File: config.mk
export PLATFORM = ihp-sg13g2
export DESIGN_NAME = mult_control
export DESIGN_NICKNAME = d
export VERILOG_FILES = /design/src/rtl/mult_control.sv
export SDC_FILE = /design/constraint.sdc
export NUM_CORES = 1
export LEC_CHECK = 0
export BUFFER_PORTS_ARGS = -buffer_cell sg13g2_buf_2
export CAP_MARGIN = 20
export CORE_AREA = 18 18 81 84
export DETAILED_ROUTE_END_ITERATION = 6
export DIE_AREA = 0 0 99 102
export GPL_TIMING_DRIVEN = 0
export PLACE_DENSITY = 0.52
export SLEW_MARGIN = 15
export SYNTH_ARGS = -nofsm -noshare
export SYNTH_HDL_FRONTEND = slang
export SYNTH_SLANG_ARGS = --single-unit
File: constraint.sdc
create_clock -name clk -period 0.8 [get_ports clk]
set_clock_uncertainty 0.05 [all_clocks]
set_input_delay 0.16 -clock clk [delete_from_list [all_inputs] [get_ports clk]]
set_output_delay 0.16 -clock clk [all_outputs]
set_load 0.03 [all_outputs]
File: src/rtl/mult_control.sv
// rtl/mult_control.sv - shift-add multiplier sequencer: one CHECK and one SHIFT cycle per multiplier bit
module mult_control #(
   parameter int WIDTH = 32
) (
   input  logic       clk,
   input  logic       Reset,
   input  logic       Run,
   input  logic       LSB,
   output logic       ADDU_ctrl,
   output logic       W_ctrl,
   output logic       SRL_ctrl,
   output logic       Ready,
   output logic       Done,
   output logic [5:0] Count
);

   typedef enum logic [1:0] {IDLE, CHECK, SHIFT, DONE} state_t;

   localparam logic [5:0] LAST_COUNT = 6'(WIDTH);

   state_t     state_q, state_d;
   logic [5:0] count_q, count_d;
   logic       done_q, done_d;

   always_ff @(posedge clk) begin
      if (Reset) begin
         state_q <= IDLE;
         count_q <= '0;
         done_q  <= 1'b0;
      end else begin
         state_q <= state_d;
         count_q <= count_d;
         done_q  <= done_d;
      end
   end

   // LSB is only consulted in CHECK, so an unknown LSB elsewhere cannot reach the strobes.
   always_comb begin
      state_d   = state_q;
      count_d   = count_q;
      ADDU_ctrl = 1'b0;
      W_ctrl    = 1'b0;
      SRL_ctrl  = 1'b0;
      Ready     = 1'b0;
      case (state_q)
         IDLE: begin
            Ready   = 1'b1;
            count_d = '0;
            if (Run) state_d = CHECK;
         end
         CHECK: begin
            ADDU_ctrl = LSB;
            W_ctrl    = LSB;
            state_d   = SHIFT;
         end
         SHIFT: begin
            SRL_ctrl = 1'b1;
            count_d  = count_q + 6'd1;
            state_d  = (count_d < LAST_COUNT) ? CHECK : DONE;
         end
         DONE: begin
            Ready = 1'b1;
         end
         default: begin
            state_d = IDLE;
         end
      endcase
      done_d = (state_q == SHIFT) && (state_d == DONE);
   end

   assign Done  = done_q;
   assign Count = count_q;

endmodule

Word-level counts from Yosys, hierarchy flattened

Index checks and enable logic that the tools add are counted.

Bits in registers: 9
Input bits: 4
Output and inout bits: 11
Word-level logic and storage cells: 20

Add/sub/neg operators: 1
$lt $le $gt $ge: 1
Equal/unequal tests: 4
Multiplexer cells: 7
Reduce and logical (&&, ||, !) cells: 4

Operators by type and width:

| cell                                           | count |
|---|---|
| case mux 6 bit (2 select lines)                | 1 |
| adder 6 x 1 -> 6 bit (second input constant)   | 1 |
| == test 2 bit (second input constant)          | 3 |
| < comparator 6 bit (second input constant)     | 1 |
| case mux 2 bit (3 select lines)                | 1 |
| two-way mux 2 bit                              | 2 |
| two-way mux 1 bit                              | 3 |
| == test 2 x 1 -> 1 bit (second input constant) | 1 |
| logical NOT 2 bit                              | 1 |
| nonzero test 2 bit                             | 1 |
| OR reduction 2 bit                             | 1 |
| logical AND 1 bit                              | 1 |

Depth between registers and ports, before layout

Depth in word-level cells: 6
Mapped depth: 5
Depth with buffers taken out: 4

Worst setup path before layout

No wires, ideal clock.

Kind: flip-flop to flip-flop
From: register count_q[0] (netlist: Count[0])
To: register state_q[1]
Library setup time: 126 ps
Arrival: 836 ps
Required time: 624 ps
Path slack: -212 ps
Cell stages (with the launch flop): 6
Path buffers: 1
Period minus slack after synthesis: 1012 ps
Path through: dfrbpq_1 > and4_1 > buf_8 > and3_1 > o21ai_1 > a21oi_1

Cells in the longest elaborated chain, start to end: 4

RTL lines:

| item                            | line | RTL |
|---|---|---|
| from (decl)                     | 22   | `logic [5:0] count_q, count_d;` |
| from (signal assigned)          | 32   | `count_q <= count_d;` |
| adder 6 x 1 -> 6 bit            | 58   | `count_d = count_q + 6'd1;` |
| < comparator 6 bit              | 59   | `state_d = (count_d < LAST_COUNT) ? CHECK : DONE;` |
| two-way mux 2 bit               | 59   |  |
| case mux 2 bit (3 select lines) | 45   | `case (state_q)` |
| to (signal assigned)            | 31   | `state_q <= state_d;` |
| to (decl)                       | 21   | `state_t state_q, state_d;` |

No other way between the ends.
A chain may end at the register's enable or synchronous reset.

Worst setup path in the final report

From: register state_q[0]
To: output Ready

Cells in the longest elaborated chain, start to end: 3
Elaborated cells between the ends (all ways): 4
Those cells by class: eq/ne (1); mux (1); reduce/logical (2)

RTL lines:

| item                                               | line | RTL |
|---|---|---|
| == test 2 bit or logical NOT 2 bit (tied branches) | 45   |  |
| OR reduction 2 bit (no source line) (*)            | n/a  |  |
| two-way mux 1 bit (*)                              | 45   |  |
| to (decl)                                          | 12   | `output logic Ready,` |

Mark *: on every way between the ends. The rest lies on a longest branch, timed or not.

==> impl_results.md <==
* Failing checks: setup timing
* Final Hold Fails at 0
* Net Sw Frac at 17.6%
* DR WL/cell at between 20 and 25 microns
* Die area at about 10000 sq um
* Total Wirelength at just under 2000 microns
* Clock latency at the later pin of the worst-skew pair at 0.16 ns
* Post-synth top area share at between 50% and 60%
* Initial Utilization at 21.3%
* Worst hold stages at 2
* Hold buffer count at cts at 0
* WP data arrival at 0.74 ns
* XOR/XNOR Fraction of Synth Area at 0%
* FF+latch count, synth at 9
* CTS tree: built
* # Max-Cap Violations at 0
* Clock Tree Root: buf_2
* Synth cell count leaders: nor2_1, dfrbpq_1, a21oi_1
* Comb pwr share at between 10% and 20%
* Critical Path End Type: output pin
* Fmax at between 1000 and 1500 MHz
* Post-Syn Area at 855 sq um
* Final worst path period share at 118%
* Synth area leader: dfrbpq_1
* Status: finished with violations
* TritonCTS Buffers at 3
* Fin. max-slew vios at 0
* # diodes at 0
* R2R depth at 6
* Tap Cells at 0
* Nets at 101
* Top cells by area, synth: dfrbpq_1, a21oi_1, nor2_1
* Main synth FF type: dfrbpq_1
* DRC Markers at 0
* Worst Setup Path Type: reg -> out
* CTS H-Tree Depth at 1
* Sw Pwr at 0.162 mW
* Slowest-stage cell, CP: dfrbpq_2
* Largest net degree at the start of global routing at 9
* Clk buf depth at 2
* Startpoint types: flip-flop
* Slew @ Worst Pin at between 0.15 and 0.2 ns
* Worst rel slew slack at 92.7%
* Row count at 17
* Post-route cell area at 1410 sq um
* Die Y at 102 microns
* Avg Cell Area, Syn at between 15 and 20 sq um
* Vias per cell at 4.88
* Clk network pwr share at 19.2%
* Pint at between 0.7 and 0.8 mW
* I/O Buffers at 13
* Io pins at 15
* Die Width at 99 microns
* Min Hold Slack at ~0.11 ns
* First-pass DRT Iterations at 3
* Crit-path max cell delay at 0.22 ns
* Top-count cell post-synth: nor2_1
* Register area share after synthesis at 51.6%
* Mapped Cells at 55
* RSZ-0062 raised after global routing: yes
* HPWL Detailed at 1310 microns
* Compound-Gate Fraction of Synth Area at 18.3%
* Register share of total power at 67.7%
* Pre-CTS setup slack at -0.120 ns
* Power Density at between 600 and 700 nW/um^2
* Core footprint at ~4000 sq um
* Gr usage total at 2.86%
* WP data required at 0.59 ns
* Sum Neg Setup Slack at -1.09 ns
* Hold Path Class: in -> reg
* Dpl cell area at 1080 sq um
* DR iter-0 viols at 33
* First-pass GRT wire length at ~3100 microns
* Inst Count DP at 77
* Vias post-DR at 468
* Combinational family with the most area after synthesis: simple AND/OR/NAND/NOR gates
* Fin cells at 96
* Clk slew on worst S/H paths at approximately 0.060 ns
* Mux contribution to synthesized area at 0%
* CP dominant cell by count: buf_8
* Peak VDD IR at 4.09 mV
* Synth warnings at 1
* Final antenna-violating net count at 0
* Post-layout min period at 0.945 ns
* Initial antenna violation count at 0
* Cell variety after synth at 19
* Setup slack after layout at -0.145 ns
* Number of global-route vias before repair at a little over 500
* Synth-to-Final Area Change at 64.5%
* Util after Layout at 35.1%
* Max-fanout violation count at 0
* Worst-path cell chain: buf_8 -> nand2b_2 -> inv_4 -> nor2_2 -> buf_8
* Sink Count at 9
* Max Fanout on Critical Path at 4
* Tot Pwr at 0.920 mW
* Final setup viols at 11
* Share of cells above drive strength 1 at 43.8%
* GPL Wtd Cong at 0.496
* Leakage at 170 nW
* Simple-gate share of the synthesized area at 22.3%
* Grt total ovfl at 0
-- routing by layer --
metal / up-vias / track usage, % / routed length (microns)
Metal3: 4 / 4.79 / 833
Metal4: 0 / 0 / 24
Metal2: 197 / 6.82 / 1110
Metal1: 267 / - / -
Metal5: - / 0 / 0
-- sequential cells by signal (all words and copies together), names as in the netlist --
signal	count
state_q	2
Done	1
Count	6
-- timing repair --
action	4_1_cts	5_1_grt
endpoints found under the hold margin	0	0
resized for setup	13	21
pin swaps	7	7
setup buffers	14	1
setup endpoints to repair	11	17
-- final cells by class --
class                      instances  area (sq um)
fill                             279          2600
sequential                         9           454
timing repair buffer              29           388
multi-input combinational         38           377
tie                                9          65.3
buffer                             3          54.4
inverter                           4          34.5
clock buffer                       3          27.2
clock inverter                     1          5.44
-- worst max-delay path: cells and delay by family, from the launching register on --
kind	cells	cell delay, ns
and+or+nand+nor	2	0.15
buffers and inverters	3	0.21
DFF	1	0.22
-- cells in the final DEF, fill, tap and decap left out, types with 2 or more instances in the layout --
| cell type | instances |
|---|---|
| tiehi | 9 |
| buf_1 | 10 |
| buf_2 | 12 |
| buf_4 | 2 |
| dfrbpq_2 | 7 |
| o21ai_1 | 4 |
| a21o_1 | 2 |
| nor2_2 | 3 |
| nand2_1 | 3 |
| inv_1 | 2 |
| a22oi_1 | 2 |
| a21oi_1 | 7 |
| buf_8 | 11 |
| nor2_1 | 7 |
| inv_4 | 2 |
| dfrbpq_1 | 2 |
-- path summary, 6_finish.rpt --
check,startpoint,to,slack [ns]
worst min register to register,Count[5],Count[5],0.28
worst max-delay path,state_q[0],Ready,-0.15
worst min-delay path,Reset,Done,0.11
worst max register to register,Count[1],Count[4],-0.11
-- power by group through the flow --
stage	registers [mW]	logic [mW]	clock network, mW
2_1_floorplan	0.634	0.0476	0
6_report	0.623	0.120	0.177
5_1_grt	0.621	0.131	0.207
3_3_place_gp	0.635	0.0676	0
4_1_cts	0.621	0.108	0.185
3_5_place_dp	0.636	0.0697	0
-- cell families after synthesis --
kind of cell	Yosys count
AOI/OAI and AO/OA	16
and+or+nand+nor	22
buffers and inverters	7
DFF	9
other	1
Power figures use the tool's default switching activity.
